[src/rtl/lianxi06_pkg.sv]
// Shared definitions for the lianxi06 encoder/decoder pair: code word
// layout, one-hot helper and the decoded FIFO entry format.
package lianxi06_pkg;

  localparam int unsigned CODE_W  = 13;
  localparam int unsigned MODE_HI = 12;
  localparam int unsigned MODE_LO = 11;
  localparam int unsigned VAL_HI  = 10;
  localparam int unsigned VAL_LO  = 8;
  localparam int unsigned OH_HI   = 7;
  localparam int unsigned OH_LO   = 0;

  typedef struct packed {
    logic       err;
    logic [1:0] sel;
    logic [2:0] num;
  } entry_t;

  // One-hot encoding of a 3-bit value.
  function automatic logic [7:0] onehot3(input logic [2:0] value);
    return 8'b1 << value;
  endfunction

endpackage

[src/rtl/lianxi06_fifo.sv]
// Synchronous DEPTH x WIDTH FIFO. Read data is forced to zero while empty so
// the head outputs are well defined without a separate mux downstream.
module lianxi06_fifo #(
  parameter int unsigned DEPTH = 2,
  parameter int unsigned WIDTH = 6
) (
  input  logic             clk,
  input  logic             rst_n,
  input  logic             i_push,
  input  logic             i_pop,
  input  logic [WIDTH-1:0] i_wdata,
  output logic [WIDTH-1:0] o_rdata,
  output logic             o_full,
  output logic             o_empty
);

  localparam int unsigned AW = (DEPTH > 1) ? $clog2(DEPTH) : 1;
  localparam int unsigned CW = $clog2(DEPTH) + 1;

  logic [WIDTH-1:0] r_mem [DEPTH];
  logic [AW-1:0]    r_wptr;
  logic [AW-1:0]    r_rptr;
  logic [CW-1:0]    r_count;
  logic             w_push;
  logic             w_pop;

  // Full/empty come from the registered count only, so ready/valid never
  // depend combinationally on the opposite handshake.
  assign o_full  = (r_count == CW'(DEPTH));
  assign o_empty = (r_count == '0);
  assign w_push  = i_push && !o_full;
  assign w_pop   = i_pop && !o_empty;
  assign o_rdata = o_empty ? '0 : r_mem[r_rptr];

  // Storage write; contents need no reset because reads are gated by count.
  always_ff @(posedge clk) begin
    if (w_push) begin
      r_mem[r_wptr] <= i_wdata;
    end
  end

  // Pointer and occupancy tracking; pointers wrap naturally (DEPTH is 2^n).
  always_ff @(posedge clk or negedge rst_n) begin
    if (!rst_n) begin
      r_wptr  <= '0;
      r_rptr  <= '0;
      r_count <= '0;
    end else begin
      if (w_push) begin
        r_wptr <= r_wptr + AW'(1);
      end
      if (w_pop) begin
        r_rptr <= r_rptr + AW'(1);
      end
      case ({w_push, w_pop})
        2'b10:   r_count <= r_count + CW'(1);
        2'b01:   r_count <= r_count - CW'(1);
        default: r_count <= r_count;
      endcase
    end
  end

endmodule

[src/rtl/lianxi06_dec.sv]
// Receive-side decoder for lianxi06 code words: checks the one-hot field
// against the value field, buffers {err, sel, num} in a FIFO and keeps
// accepted-word and error counters.
module lianxi06_dec
  import lianxi06_pkg::*;
#(
  parameter int unsigned DEPTH = 2,
  parameter int unsigned ERR_W = 8
) (
  input  logic              clk,
  input  logic              rst_n,
  input  logic              in_valid,
  output logic              in_ready,
  input  logic [CODE_W-1:0] in_code,
  output logic              out_valid,
  input  logic              out_ready,
  output logic [2:0]        out_num,
  output logic [1:0]        out_sel,
  output logic              out_err,
  output logic [ERR_W-1:0]  err_cnt,
  output logic [15:0]       word_cnt,
  input  logic              clr_cnt
);

  logic             w_full;
  logic             w_empty;
  logic             w_accept;
  logic             w_pop;
  logic             w_err;
  entry_t           w_in_entry;
  entry_t           w_head;
  logic [ERR_W-1:0] r_err_cnt;
  logic [15:0]      r_word_cnt;

  assign in_ready  = !w_full;
  assign out_valid = !w_empty;
  assign w_accept  = in_valid && in_ready;
  assign w_pop     = out_valid && out_ready;

  // Fields are passed through even when the one-hot check fails.
  assign w_err          = (in_code[OH_HI:OH_LO] != onehot3(in_code[VAL_HI:VAL_LO]));
  assign w_in_entry.err = w_err;
  assign w_in_entry.sel = in_code[MODE_HI:MODE_LO];
  assign w_in_entry.num = in_code[VAL_HI:VAL_LO];

  lianxi06_fifo #(
    .DEPTH (DEPTH),
    .WIDTH ($bits(entry_t))
  ) u_fifo (
    .clk     (clk),
    .rst_n   (rst_n),
    .i_push  (w_accept),
    .i_pop   (w_pop),
    .i_wdata (w_in_entry),
    .o_rdata (w_head),
    .o_full  (w_full),
    .o_empty (w_empty)
  );

  assign out_num = w_head.num;
  assign out_sel = w_head.sel;
  assign out_err = w_head.err;

  // Counters: clear wins over a same-cycle accept; err_cnt saturates.
  always_ff @(posedge clk or negedge rst_n) begin
    if (!rst_n) begin
      r_err_cnt  <= '0;
      r_word_cnt <= '0;
    end else if (clr_cnt) begin
      r_err_cnt  <= '0;
      r_word_cnt <= '0;
    end else if (w_accept) begin
      r_word_cnt <= r_word_cnt + 16'd1;
      if (w_err && (r_err_cnt != {ERR_W{1'b1}})) begin
        r_err_cnt <= r_err_cnt + ERR_W'(1);
      end
    end
  end

  assign err_cnt  = r_err_cnt;
  assign word_cnt = r_word_cnt;

endmodule

[config.mk]
export PLATFORM = ihp-sg13g2
export DESIGN_NAME = lianxi06_dec
export DESIGN_NICKNAME = d
export VERILOG_FILES = /design/src/rtl/lianxi06_pkg.sv /design/src/rtl/lianxi06_fifo.sv /design/src/rtl/lianxi06_dec.sv
export SDC_FILE = /design/constraint.sdc
export NUM_CORES = 1
export LEC_CHECK = 0
export ABC_AREA = 1
export ABC_CLOCK_PERIOD_IN_PS = 1300
export BUFFER_PORTS_ARGS = -buffer_cell sg13g2_buf_2
export CORE_MARGIN = 25
export CORE_UTILIZATION = 30
export DETAILED_ROUTE_END_ITERATION = 8
export PLACE_DENSITY_LB_ADDON = 0.25
export RECOVER_POWER = 50
export SYNTH_ARGS = -nofsm -noshare
export SYNTH_HDL_FRONTEND = slang
export SYNTH_SLANG_ARGS = --single-unit
[constraint.sdc]
create_clock -name clk -period 1.3 [get_ports clk]
set_input_delay 0.195 -clock clk [delete_from_list [all_inputs] [get_ports clk]]
set_output_delay 0.195 -clock clk [all_outputs]
set_load 0.02 [all_outputs]
=== After elaboration in Yosys (flattened, before gate mapping) ===
Memories as Yosys holds them, arrays and structs flattened.
Cells that the tools add are included.

* Flip-flop bits (word level): 28
* Memory bits (writable): 12
* Bits of input ports: 18
* Output and inout bits: 32
* Memories kept: 1

* Add/subtract/negate cells: 6
* Equal/unequal tests: 5
* Shifts and indexed selects: 1
* Mux-type cells: 9
* Reductions and logical operators: 12

{| class="wikitable"
|+ Memories
! name !! depth !! bits a word !! read ports !! clocked after memory_dff !! write ports !! RTL line !! source
|-
| u_fifo.r_mem || 2 || 6 || 1 || 0 || 1 || lianxi06_fifo.sv:20 || <nowiki>logic [WIDTH-1:0] r_mem [DEPTH];</nowiki>
|}

{| class="wikitable"
|+ Operator list
! kind !! count
|-
| $mux 16 || 2
|-
| $mux 8 || 3
|-
| $add 16x1->16 const B || 1
|-
| $add 8x1->8 const B || 1
|-
| $ne 8x8->1 || 1
|-
| $ne 8x8->1 const B || 1
|-
| $shl 1x3->8 const A || 1
|-
| $mux 6 || 1
|-
| $reduce_bool 2->1 || 3
|-
| $logic_and 1x1->1 || 5
|-
| $eq 2x2->1 const B || 2
|-
| $pmux 2 s2 || 1
|-
| $add 1x1->1 const B || 2
|-
| $add 2x1->2 const B || 1
|-
| $eq 2x1->1 const B || 1
|-
| $logic_not 1->1 || 2
|-
| $logic_not 2->1 || 1
|-
| $mux 1 || 2
|-
| $reduce_and 2->1 || 1
|-
| $sub 2x1->2 const B || 1
|}

=== Longest topological paths before layout ===
Gate-level depths: netlist of run 1.

* Word-level depth: 6
* Depth in mapped cells: 14
* Mapped depth without buffers: 14

=== By module ===
Synthesis of run 1 repeated with hierarchy kept, for this count alone.

* Cell total of the unflattened synthesis: 267
* Area, all modules: 3902.8 µm²

{| class="wikitable"
|+ Modules (own cells, without submodules)
! module !! times used !! cells an instance !! area an instance (µm²) !! sequential area each (µm²)
|-
| lianxi06_dec || 1 || 171 || 2416.8 || 1175.7
|-
| lianxi06_fifo || 1 || 96 || 1486.0 || 783.8
|}

=== Least setup slack after synthesis of run 1 ===
OpenSTA, ideal clock, no wires.

* Path kind: register to register
* From: register r_word_cnt[0] (netlist: word_cnt[0])
* To: register r_word_cnt[15] (netlist: word_cnt[15])
* Library setup time: 0.118 ns
* Arrival time: 1.162 ns
* Data required time: 1.182 ns
* Slack: 0.020 ns
* Stages on the path, launching flop included: 9
* Path buffers: 0
* Clock period less this slack: 1.280 ns
* Cell sequence: dfrbpq_1 > nand2_2 > nor3_2 > nand4_1 > nor3_2 > nand4_1 > nor3_2 > nand3_1 > nor2b_1

* Word-level cells in the longest chain between the ends: 3

{| class="wikitable"
|+ Ends and longest elaborated chain
! what !! RTL line !! source
|-
| from (decl) || lianxi06_dec.sv:33 || <nowiki>logic [15:0] r_word_cnt;</nowiki>
|-
| from (signal assigned) || lianxi06_dec.sv:73 || <nowiki>r_word_cnt <= r_word_cnt + 16'd1;</nowiki>
|-
| $add 16x1->16 || lianxi06_dec.sv:73 ||
|-
| $mux 16 || lianxi06_dec.sv:72 || <nowiki>end else if (w_accept) begin</nowiki>
|-
| $mux 16 || lianxi06_dec.sv:69 || <nowiki>end else if (clr_cnt) begin</nowiki>
|}

Every way passes these cells. The select of a mux whose other input is x is not followed.
A chain may end at the register's enable or synchronous reset.

=== Worst setup path after layout of run 1 ===
* From: register r_word_cnt[1] (netlist: word_cnt[1])
* To: register r_word_cnt[15] (netlist: word_cnt[15])

The elaborated chain is that of the path after synthesis.

==> summary.md, run 1 <==
| Metric | Value |
|---|---|
| Status | `finished clean` |
| Max Transition Viols Final | `0` |
| Peak Freq | `between 700 and 800 MHz` |
| H-tree depth | `3` |
| Final instance area | `4570 sq um` |
| Iter 0 DRT Violations | `90` |
| Final period util | `0.998` |
| RePlAce Congestion | `between 0.4 and 0.5` |
| Net Switching | `between 800 and 900 uW` |
| Power Density | `756 nW/um^2` |
| Cells after Synth | `roughly 250` |
| Share of layout cells above drive strength 1 | `0.204` |
| Clock-pin transition on the worst setup and hold timing paths | `40 ps` |
| TritonCTS clock tree | `done` |
| Mapped Area | `3670 sq um` |
| Int Pwr | `2590 uW` |
| Largest net degree at the start of global routing | `9` |
| CP Cell Sequence | `nand2_2 > nor3_2 > nand4_1 > buf_2 > nor3_2 > nand3_1 > nor3_2 > nand3_1 > nand2_1 > nand2_1 > nor2b_1` |
| Max Root-Sink Buffers | `2` |
| Total power | `around 3500 uW` |
| Setup_tns | `0 ps` |
| Initial Util | `0.315` |
| HP Class | `primary input to register` |
| Rows | `28` |
| R2R depth | `11` |
| Count of boundary I/O pins | `50` |
| First-pass DRT Iterations | `4` |
| Layout Area Growth over Synthesis | `24.7%` |
| Tap Count | `0` |
| Synth warn | `1` |
| Clk pwr share | `0.151` |
| Worst path top cell family by delay | `simple AND/OR/NAND/NOR gates` |
| Die area | `25800 sq um` |
| Vias in the first global route | `between 1500 and 2000` |
| Seq pwr share | `0.602` |
| Crit-path max cell delay | `200 ps` |
| Vias per inst | `~5.2` |
| Post-route minimum period | `1300 ps` |
| Sw Ratio | `0.251` |
| Hold Vio Cnt, Final | `0` |
| Sequential-to-total area share from yosys stat | `0.534` |
| CP Class | `register to register` |
| First-pass GRT wire length | `12100 microns` |
| Post-Route Utilization | `0.393` |
| Routed via count | `1789` |
| Post-route ant nets | `0` |
| Number of remaining DRC errors | `0` |
| Synth unique cells | `23` |
| HPWL after DPL | `6070 microns` |
| CP startpoint kind | `register` |
| DP Area | `approximately 4400 sq um` |
| Cell repeated most along the worst path | `nor3_2` |
| Yosys reg bits | `40` |
| Final setup vio count | `0` |
| Total number of cells along the worst setup path | `11` |
| Clock Skew | `3.31 ps` |
| CTS Hold Buffers Added | `0` |
| Clock latency on the worst-skew pair | `220 ps` |
| Setup slack after layout | `2.60 ps` |
| Post-layout nets | `around 360` |
| CP required | `1400 ps` |
| Arrival time worst endpoint | `around 1400 ps` |
| Unrepaired setup endpoints after global routing | `yes` |
| Combinational share of power | `0.247` |
| Routed WL per cell | `22.3 microns` |
| Critical path fanouts, max | `3` |
| Core box area | `between 10000 and 15000 sq um` |
| Total Wirelength | `7650 microns` |
| P_leak | `roughly 0.45 uW` |
| WP buf/inv | `1` |
| Syn Area/Cell | `14.9 sq um` |
| Die Span X | `161 microns` |
| Measured slew at the worst slew-check pin | `209 ps` |
| Worst hold stages | `3` |
| Initial antenna violation count | `0` |
| Diode count | `0` |
| Die height | `around 160 microns` |
| Pre-CTS setup slack | `-38.9 ps` |
| Clock sink count | `40` |
| Relative slew slack | `0.917` |
| Buffers on Ports | `slightly below 50` |
| # fillers | `just under 800` |
| Number of max-cap violations | `0` |
| Total track usage | `0.0413` |
| Max-fanout violation count | `0` |
| Crit end category | `register` |
| Remaining global-route overflow | `0` |
| Peak supply drop | `approximately 0.009 V` |
| Total clock buffers created by CTS | `9` |
| Slowest-stage cell, CP | `dfrbpq_2` |
| Root buf cell | `buf_4` |
==> cells in the mapped netlist <==
master | n | area (sq um)
a21oi_1 | 19 | 172
a221oi_1 | 1 | 14.5
nor2_1 | 35 | 254
nor2b_1 | 7 | 63.5
nand2_2 | 3 | 32.7
o21ai_1 | 17 | 154
nand4_1 | 5 | 54.4
dfrbpq_1 | 40 | 1960
nand3_1 | 8 | 72.6
xnor2_1 | 5 | 72.6
nand2_1 | 28 | 203
a22oi_1 | 2 | 21.7
xor2_1 | 3 | 43.5
inv_1 | 40 | 218
nor2_2 | 1 | 10.9
tiehi | 1 | 7.26
nor3_2 | 4 | 65.3
nor3_1 | 17 | 154
inv_4 | 1 | 10.9
buf_1 | 6 | 43.5
nand2b_1 | 1 | 9.07
nor4_1 | 1 | 10.9
mux2_1 | 1 | 18.1
==> flip-flops by register name (all words and copies together), names as in the netlist <==
name            count
u_fifo.r_wptr       1
u_fifo.r_rptr       1
u_fifo.r_mem       12
err_cnt             8
u_fifo.r_count      2
word_cnt           16
==> metal layers <==
layer	share of wire	wire [microns]	up-vias	track usage
Metal5	0	0	-	0
Metal4	0.0092	70	0	0
Metal3	0.42	3220	13	0.0639
Metal2	0.57	4360	772	0.106
Metal1	-	-	1004	-
==> placed cells by master, fill, tap and decap left out, drive strengths merged <==
cell type / n
buf: 92
a221oi: 1
o21ai: 17
inv: 41
mux2: 1
nand4: 5
nand2b: 1
xnor2: 5
nand2: 31
nor2: 36
a21oi: 19
tiehi: 12
nor2b: 7
xor2: 3
dfrbpq: 40
nor4: 1
a22oi: 2
nor3: 21
nand3: 8
==> final cells by class <==
cell class / instances / area (sq um) / share of cell area
Sequential cell: 40 / 1970 / 0.430
Multi-Input combinational cell: 158 / 1460 / 0.320
Timing Repair Buffer: 83 / 697 / 0.152
Inverter: 41 / 230 / 0.0504
Clock buffer: 9 / 131 / 0.0286
Tie cell: 12 / 87.1 / 0.0190
==> power by group through the flow <==
| stage | clock (uW) | combinational (uW) | sequential (uW) |
|---|---|---|---|
| 5_1_grt | 585 | 963 | 2110 |
| 3_5_place_dp | 0 | 847 | 2100 |
| 3_3_place_gp | 0 | 840 | 2100 |
| 4_1_cts | 543 | 852 | 2080 |
| 6_report | 521 | 855 | 2080 |
| 2_1_floorplan | 0 | 510 | 2090 |
==> per-stage QoR <==
stage | hold WS [ps] | std cells
finish | 149 | 343
global route | 132 | 343
CTS | 135 | 339
detailed placement | 294 | 328
global placement | 292 | 328
floorplan | 269 | 257
==> final timing paths <==
| path | slack (ps) | end | from |
|---|---|---|---|
| worst max-delay path | 3 | word_cnt[15]$_DFFE_PN0P_ | word_cnt[1]$_DFFE_PN0P_ |
| worst min-delay path | 150 | u_fifo.r_mem[0][3]$_DFFE_PP_ | in_code[11] |
| worst max register to register | 3 | word_cnt[15]$_DFFE_PN0P_ | word_cnt[1]$_DFFE_PN0P_ |
| worst min register to register | 300 | u_fifo.r_wptr$_DFFE_PN0P_ | u_fifo.r_wptr$_DFFE_PN0P_ |
| max in group asynchronous | 780 | word_cnt[11]$_DFFE_PN0P_ | rst_n |
| min in group asynchronous | 240 | word_cnt[7]$_DFFE_PN0P_ | rst_n |
==> worst min-delay path: stages <==
cell     delay, ps
buf_2           60
inv_1           30
a21oi_1         50
==> what timing repair did <==
action	in CTS	in global routing
pin swaps	0	5
setup endpoints to repair	3	17
resized for setup	1	12
setup buffers	2	4
==> cells by family (layout without fill, tap and decap cells) <==
| kind of cell | after synthesis | in the layout | share of synthesized area |
|---|---|---|---|
| AOI/OAI and AO/OA | 39 | 39 | 0.0989 |
| xor gates and xnor gates | 8 | 8 | 0.0317 |
| buffers and inverters | 47 | 133 | 0.0742 |
| DFF | 40 | 40 | 0.534 |
| muxes | 1 | 1 | 0.00495 |
| other | 1 | 12 | 0.00198 |
| and+or+nand+nor | 110 | 110 | 0.254 |
(Power assumes the default switching activity.)
==> run 2, diff against run 1 <==
==> constraint.sdc (replaced) <==
create_clock -name clk -period 1.3 [get_ports clk]
set_input_delay 0.13 -clock clk [delete_from_list [all_inputs] [get_ports clk]]
set_output_delay 0.13 -clock clk [all_outputs]
set_load 0.02 [all_outputs]
==> summary.md, run 2 (synthesis gave the netlist of run 1 again) <==
| Metric | Value |
|---|---|
| Commonest non-fill, non-tap cell in the layout | `buf_2` |
| Min-delay src | `in_code[11]` |
| H-tree depth | `3 (unchanged)` |
| Tap Count | `0 (unchanged)` |
| Total power | `3450 uW (-0.10%)` |
| Unrepaired setup endpoints after global routing | `yes` |
| Clock Skew | `5.68 ps (+2.37 ps)` |
| Pre-CTS setup slack | `-17.2 ps (+21.7 ps)` |
| First-pass GRT wire length | `12000 microns (-1.3%)` |
| RePlAce Congestion | `0.496 (+0.51%)` |
| Final period util | `0.967 (-0.0314)` |
| Vias in the first global route | `1887 (-2.6%)` |
| Cell repeated most along the worst path | `nor3_2` |
| Metal4 WL post-DR | `41 microns (-41%)` |
| Die area | `25800 sq um (unchanged)` |
| Max Transition Viols Final | `0 (unchanged)` |
| Clk pwr share | `0.157 (+0.006)` |
| Post-route minimum period | `1260 ps (-40.9 ps)` |
| Metal2 Routed Length | `4370 microns (+0.34%)` |
| Share of layout cells above drive strength 1 | `0.239 (+0.0344)` |
| CP Cell Sequence | `inv_2 > nor3_2 > nand4_1 > buf_2 > nor3_2 > nand4_1 > buf_2 > nor3_2 > nand3_1 > nor2b_1` |
| Max-fanout violation count | `0 (unchanged)` |
| Remaining global-route overflow | `0 (unchanged)` |
| Combinational share of power | `0.240 (-0.007)` |
| Rows | `28 (unchanged)` |
| Worst hold stages | `3 (unchanged)` |
| Total track usage | `0.0413 (about the same)` |
| Initial antenna violation count | `0 (unchanged)` |
| Vias per inst | `5.18 (-0.72%)` |
| Crit-path max cell delay | `200 ps (about the same)` |
| Iter 0 DRT Violations | `112 (+24%)` |
| Largest net degree at the start of global routing | `9 (unchanged)` |
| CTS Hold Buffers Added | `0 (unchanged)` |
| HP Class | `primary input to register` |
| Die Span X | `161 microns (unchanged)` |
| CP startpoint kind | `register` |
| Buffers on Ports | `49 (unchanged)` |
| Max Used Layer | `Metal4` |
| Clock latency on the worst-skew pair | `230 ps (about the same)` |
| HPWL after DPL | `5960 microns (-1.8%)` |
| Worst R2R End | `word_cnt[15]$_DFFE_PN0P_` |
| Clock-pin transition on the worst setup and hold timing paths | `40 ps (about the same)` |
| Setup slack after layout | `43.5 ps (+40.9 ps)` |
| Int Pwr | `2580 uW (-0.33%)` |
| Net Switching | `873 uW (+0.57%)` |
| TritonCTS clock tree | `done` |
| Peak Freq | `796 MHz (+3.3%)` |
| Max reg flops | `16 (unchanged)` |
| WL Metal3 | `3230 microns (+0.31%)` |
| CP Class | `register to register` |
| Setup_tns | `0 ps (unchanged)` |
| Total clock buffers created by CTS | `9 (unchanged)` |
| Crit end category | `register` |
| First-pass DRT Iterations | `4 (unchanged)` |
| Post-route ant nets | `0 (unchanged)` |
| Sw Ratio | `0.253 (+0.00169)` |
| Max Root-Sink Buffers | `2 (unchanged)` |
| Core box area | `11600 sq um (unchanged)` |
| Status | `finished clean` |
| Diode count | `0 (unchanged)` |
| CP required | `1420 ps (+20 ps)` |
| P_leak | `0.447 uW (-0.89%)` |
| Clock sink count | `40 (unchanged)` |
| Arrival time worst endpoint | `1370 ps (-30 ps)` |
| Post-Route Utilization | `0.398 (+0.00515)` |
| R2R depth | `10 (-1)` |
| Layout Area Growth over Synthesis | `26.4%` |
| FF-to-FF Start | `word_cnt[2]$_DFFE_PN0P_` |
| Final setup vio count | `0 (unchanged)` |
| Reg2reg setup slack | `40 ps (+40 ps)` |
| Die height | `161 microns (unchanged)` |
| Initial Util | `0.315 (unchanged)` |
| Slowest-stage cell, CP | `dfrbpq_1` |
| Relative slew slack | `0.923 (+0.00597)` |
| Power Density | `745 nW/um^2 (-1.4%)` |
| Measured slew at the worst slew-check pin | `194 ps (-15.0 ps)` |
| Hold Vio Cnt, Final | `0 (unchanged)` |
| Peak supply drop | `0.00556 V (-38%)` |
| Root buf cell | `buf_4` |
| Routed WL per cell | `22.0 microns (-1.5%)` |
| Number of remaining DRC errors | `0 (unchanged)` |
| Count of boundary I/O pins | `50 (unchanged)` |
| Seq pwr share | `0.604 (+0.002)` |
| Routed via count | `1802 (+0.73%)` |
| Critical path fanouts, max | `3 (unchanged)` |
| Final Non-Filler Cells | `348 (+1.5%)` |
| Number of max-cap violations | `0 (unchanged)` |
| Post-layout nets | `368 (+1.4%)` |
| DP Cell Count | `330 (+0.61%)` |
| Commonest non-fill, non-tap cells in the layout | `46 x buf_2, 41 x buf_1, 37 x inv_1` |
| Total Wirelength | `7650 microns (about the same)` |
| Hold Crit Endpoint | `u_fifo.r_mem[1][3]$_DFFE_PP_` |
## run 2: cell types whose count changed in the layout (fill, tap and decap cells not counted), sizes merged
cell | before | now
buf | 92 | 97
## run 2: area by class of cell
class,count,area (sq um)
inverters,41,234
fillers,786,7000
clock buffers,9,131
multi-input cells,158,1490
flip-flops and latches,40,1970
tie cells,12,87.1
repair buffers,88,729
## run 2: stage by stage
step,hold slack (ps),cell area (sq um)
after floorplan,227,3750
after global routing,56.7,4630
final,70.6,4630
after global placement,286,4370
after detailed placement,287,4370
after CTS,64.0,4520
## run 2: worst max path at each step
stage                                 start                  endpoint  slack (ps)
detailed placement  word_cnt[1]$_DFFE_PN0P_  word_cnt[14]$_DFFE_PN0P_         -20
floorplan           word_cnt[0]$_DFFE_PN0P_  word_cnt[15]$_DFFE_PN0P_          20
global route        word_cnt[2]$_DFFE_PN0P_  word_cnt[15]$_DFFE_PN0P_         -70
global placement    word_cnt[1]$_DFFE_PN0P_  word_cnt[14]$_DFFE_PN0P_          20
finish              word_cnt[2]$_DFFE_PN0P_  word_cnt[15]$_DFFE_PN0P_          40
CTS                 word_cnt[1]$_DFFE_PN0P_  word_cnt[15]$_DFFE_PN0P_          10
## run 2: layer usage
metal / global-route usage / vias to the layer above
Metal3: 0.0633 / 15
Metal5: 0 / -
Metal4: 0 / 0
Metal2: 0.107 / 762
Metal1: - / 1025
## run 2: repair_timing
item	4_1_cts	5_1_grt
pin swaps	2	6
endpoints found under the setup margin	3	16
setup buffers	2	7
resized for setup	1	19
## run 2: worst max-delay path, delay by kind of cell (launching register included)
| family | cells | cell delay, ps |
|---|---|---|
| buffers and inverters | 3 | 270 |
| DFF | 1 | 200 |
| and+or+nand+nor | 7 | 680 |
## run 2: power groups by stage
stage / registers, uW / clock network, uW / logic (uW)
6_report: 2090 / 541 / 829
5_1_grt: 2100 / 607 / 944
4_1_cts: 2080 / 560 / 838
3_5_place_dp: 2100 / 0 / 831
3_3_place_gp: 2100 / 0 / 829
2_1_floorplan: 2090 / 0 / 510
==> run 3, diff against run 2 <==
--- a/config.mk
+++ b/config.mk
@@ -11,6 +11,7 @@
 export CORE_MARGIN = 25
 export CORE_UTILIZATION = 30
 export DETAILED_ROUTE_END_ITERATION = 8
+export GPL_TIMING_DRIVEN = 0
 export PLACE_DENSITY_LB_ADDON = 0.25
 export RECOVER_POWER = 50
 export SYNTH_ARGS = -nofsm -noshare
==> summary.md, run 3 (synthesis gave the netlist of run 1 again) <==
| Metric | Value |
|---|---|
| Peak supply drop | `0.0128 V (+130%)` |
| Diode count | `0 (unchanged)` |
| FF-to-FF Start | `word_cnt[1]$_DFFE_PN0P_` |
| Routed via count | `1845 (+2.4%)` |
| Remaining global-route overflow | `0 (unchanged)` |
| Combinational share of power | `0.254 (+0.014)` |
| First-pass DRT Iterations | `4 (unchanged)` |
| Final period util | `0.969 (+0.00247)` |
| Layout Area Growth over Synthesis | `27.9%` |
| Measured slew at the worst slew-check pin | `258 ps (+64.1 ps)` |
| H-tree depth | `3 (unchanged)` |
| Hold Vio Cnt, Final | `0 (unchanged)` |
| Arrival time worst endpoint | `1360 ps (about the same)` |
| Worst R2R End | `word_cnt[12]$_DFFE_PN0P_` |
| Critical path fanouts, max | `3 (unchanged)` |
| Routed WL per cell | `22.8 microns (+3.9%)` |
| CTS Hold Buffers Added | `0 (unchanged)` |
| Total Wirelength | `7990 microns (+4.5%)` |
| Unrepaired setup endpoints after global routing | `yes` |
| # fillers | `774 (-1.5%)` |
| WL Metal3 | `3340 microns (+3.4%)` |
| Core box area | `11600 sq um (unchanged)` |
| Metal2 Routed Length | `4520 microns (+3.2%)` |
| Total track usage | `0.0434 (+0.00206)` |
| Total clock buffers created by CTS | `9 (unchanged)` |
| Max reg flops | `16 (unchanged)` |
| Seq pwr share | `0.595 (-0.009)` |
| Status | `finished clean` |
| Worst hold stages | `3 (unchanged)` |
| Crit path launch | `word_cnt[1]$_DFFE_PN0P_` |
| DP Area | `4250 sq um (-2.8%)` |
| Crit-path max cell delay | `190 ps (about the same)` |
| Largest net degree at the start of global routing | `9 (unchanged)` |
| Post-layout nets | `370 (+0.54%)` |
| Initial antenna violation count | `0 (unchanged)` |
| Initial Util | `0.315 (unchanged)` |
| Clock sink count | `40 (unchanged)` |
| Hold Crit Endpoint | `u_fifo.r_mem[0][3]$_DFFE_PP_` |
| Vias in the first global route | `1952 (+3.4%)` |
| Clock Skew | `4.37 ps (-1.32 ps)` |
| Vias per inst | `5.27 (+1.8%)` |
| Power Density | `746 nW/um^2 (about the same)` |
| Net Switching | `898 uW (+2.9%)` |
| Tap Count | `0 (unchanged)` |
| Number of max-cap violations | `0 (unchanged)` |
| Post-Route Utilization | `0.403 (+0.00483)` |
| Peak Freq | `794 MHz (-0.25%)` |
| Min-delay src | `in_code[11]` |
| Reg2reg setup slack | `40 ps (about the same)` |
| Clk pwr share | `0.151 (-0.006)` |
| Rows | `28 (unchanged)` |
| Final instance area | `4690 sq um (+1.2%)` |
| Iter 0 DRT Violations | `98 (-13%)` |
| P_leak | `0.446 uW (-0.38%)` |
| HPWL after DPL | `6030 microns (+1.3%)` |
| RePlAce Congestion | `0.493 (-0.52%)` |
| Buffers on Ports | `48 (-2.0%)` |
| Count of boundary I/O pins | `50 (unchanged)` |
| Clock latency on the worst-skew pair | `220 ps (about the same)` |
| Crit end category | `register` |
| HP Class | `primary input to register` |
| Slowest-stage cell, CP | `dfrbpq_2` |
| Number of remaining DRC errors | `0 (unchanged)` |
| Share of layout cells above drive strength 1 | `0.257 (+0.0186)` |
| TritonCTS clock tree | `done` |
| Max-fanout violation count | `0 (unchanged)` |
| Die height | `161 microns (unchanged)` |
| Metal4 WL post-DR | `131 microns (+220%)` |
| Relative slew slack | `0.897 (-0.0255)` |
| Max Transition Viols Final | `0 (unchanged)` |
| CP required | `1400 ps (-20 ps)` |
| Sw Ratio | `0.257 (+0.00396)` |
| Reg area | `1970 sq um (unchanged)` |
| First-pass GRT wire length | `12500 microns (+4.6%)` |
| CP Cell Sequence | `nand2_2 > nor3_2 > nand4_1 > buf_2 > nor3_2 > nand4_1 > buf_2 > nor2_2 > nor2_2 > nor3_2` |
| Final setup vio count | `0 (unchanged)` |
| Int Pwr | `2600 uW (+0.77%)` |
| Die Span X | `161 microns (unchanged)` |
| CP startpoint kind | `register` |
| R2R depth | `10 (unchanged)` |
| CP Class | `register to register` |
| Post-route minimum period | `1260 ps (+3.21 ps)` |
| Commonest non-fill, non-tap cells in the layout | `51 x buf_1, 37 x buf_2, 36 x dfrbpq_1` |
| Commonest non-fill, non-tap cell in the layout | `buf_1` |
| Total power | `3500 uW (+1.3%)` |
| Area occupied by multi-input gates | `1530 sq um (+3.1%)` |
| Clock-pin transition on the worst setup and hold timing paths | `40 ps (about the same)` |
| Cell repeated most along the worst path | `nor3_2` |
| Die area | `25800 sq um (unchanged)` |
| Max Root-Sink Buffers | `2 (unchanged)` |
| Post-route ant nets | `0 (unchanged)` |
| Root buf cell | `buf_4` |
==> run 3: worst max path at each step <==
stage                              endpoint  cells past startpoint
2_1_floorplan      word_cnt[15]$_DFFE_PN0P_                      8
3_3_place_gp         err_cnt[6]$_DFFE_PN0P_                     10
3_5_place_dp   u_fifo.r_mem[1][0]$_DFFE_PP_                     10
4_1_cts            word_cnt[15]$_DFFE_PN0P_                      9
5_1_grt            word_cnt[12]$_DFFE_PN0P_                     10
6_report           word_cnt[12]$_DFFE_PN0P_                     10
==> run 3: routing by layer <==
layer	vias up	GRT usage	share of wire
Metal5	-	0	0
Metal4	0	0	0.016
Metal3	17	0.0670	0.42
Metal2	803	0.111	0.57
Metal1	1025	-	-
==> run 3: critical path, delay by kind of cell, from the launching register on <==
kind,cells,cell delay (ps)
AND/OR/NAND/NOR,8,710
flip-flops,1,190
buffers and inverters,2,240
==> run 3: final cells by class <==
class                   count  area share
multi-input cells         158       0.326
plain buffers               6      0.0101
clock buffers               9      0.0279
flip-flops and latches     40       0.419
repair buffers             84       0.147
tie cells                  12      0.0186
inverters                  41      0.0511
==> run 3: power by group through the flow <==
stage | combinational, uW | clock [uW] | sequential, uW
6_report | 888 | 528 | 2080
3_5_place_dp | 848 | 0 | 2100
4_1_cts | 889 | 548 | 2080
5_1_grt | 1000 | 605 | 2100
3_3_place_gp | 812 | 0 | 2100
2_1_floorplan | 510 | 0 | 2090
==> run 3: metrics by stage <==
step | hold slack, ps | worst slack (ps) | setup TNS, ps | cells
after floorplan | 227 | 19.9 | 0 | 257
after global routing | 53.1 | -61.6 | -422 | 350
after detailed placement | 284 | -143 | -2400 | 314
after CTS | 59.3 | 0.781 | 0 | 342
after global placement | 281 | -102 | -764 | 305
final | 70.7 | 40.3 | 0 | 350
==> run 3: what timing repair did <==
item | 4_1_cts | 5_1_grt
pin swaps | 7 | 14
endpoints found under the hold margin | 0 | 0
setup endpoints to repair | 25 | 30
setup buffers | 19 | 10
gates resized for setup | 18 | 28
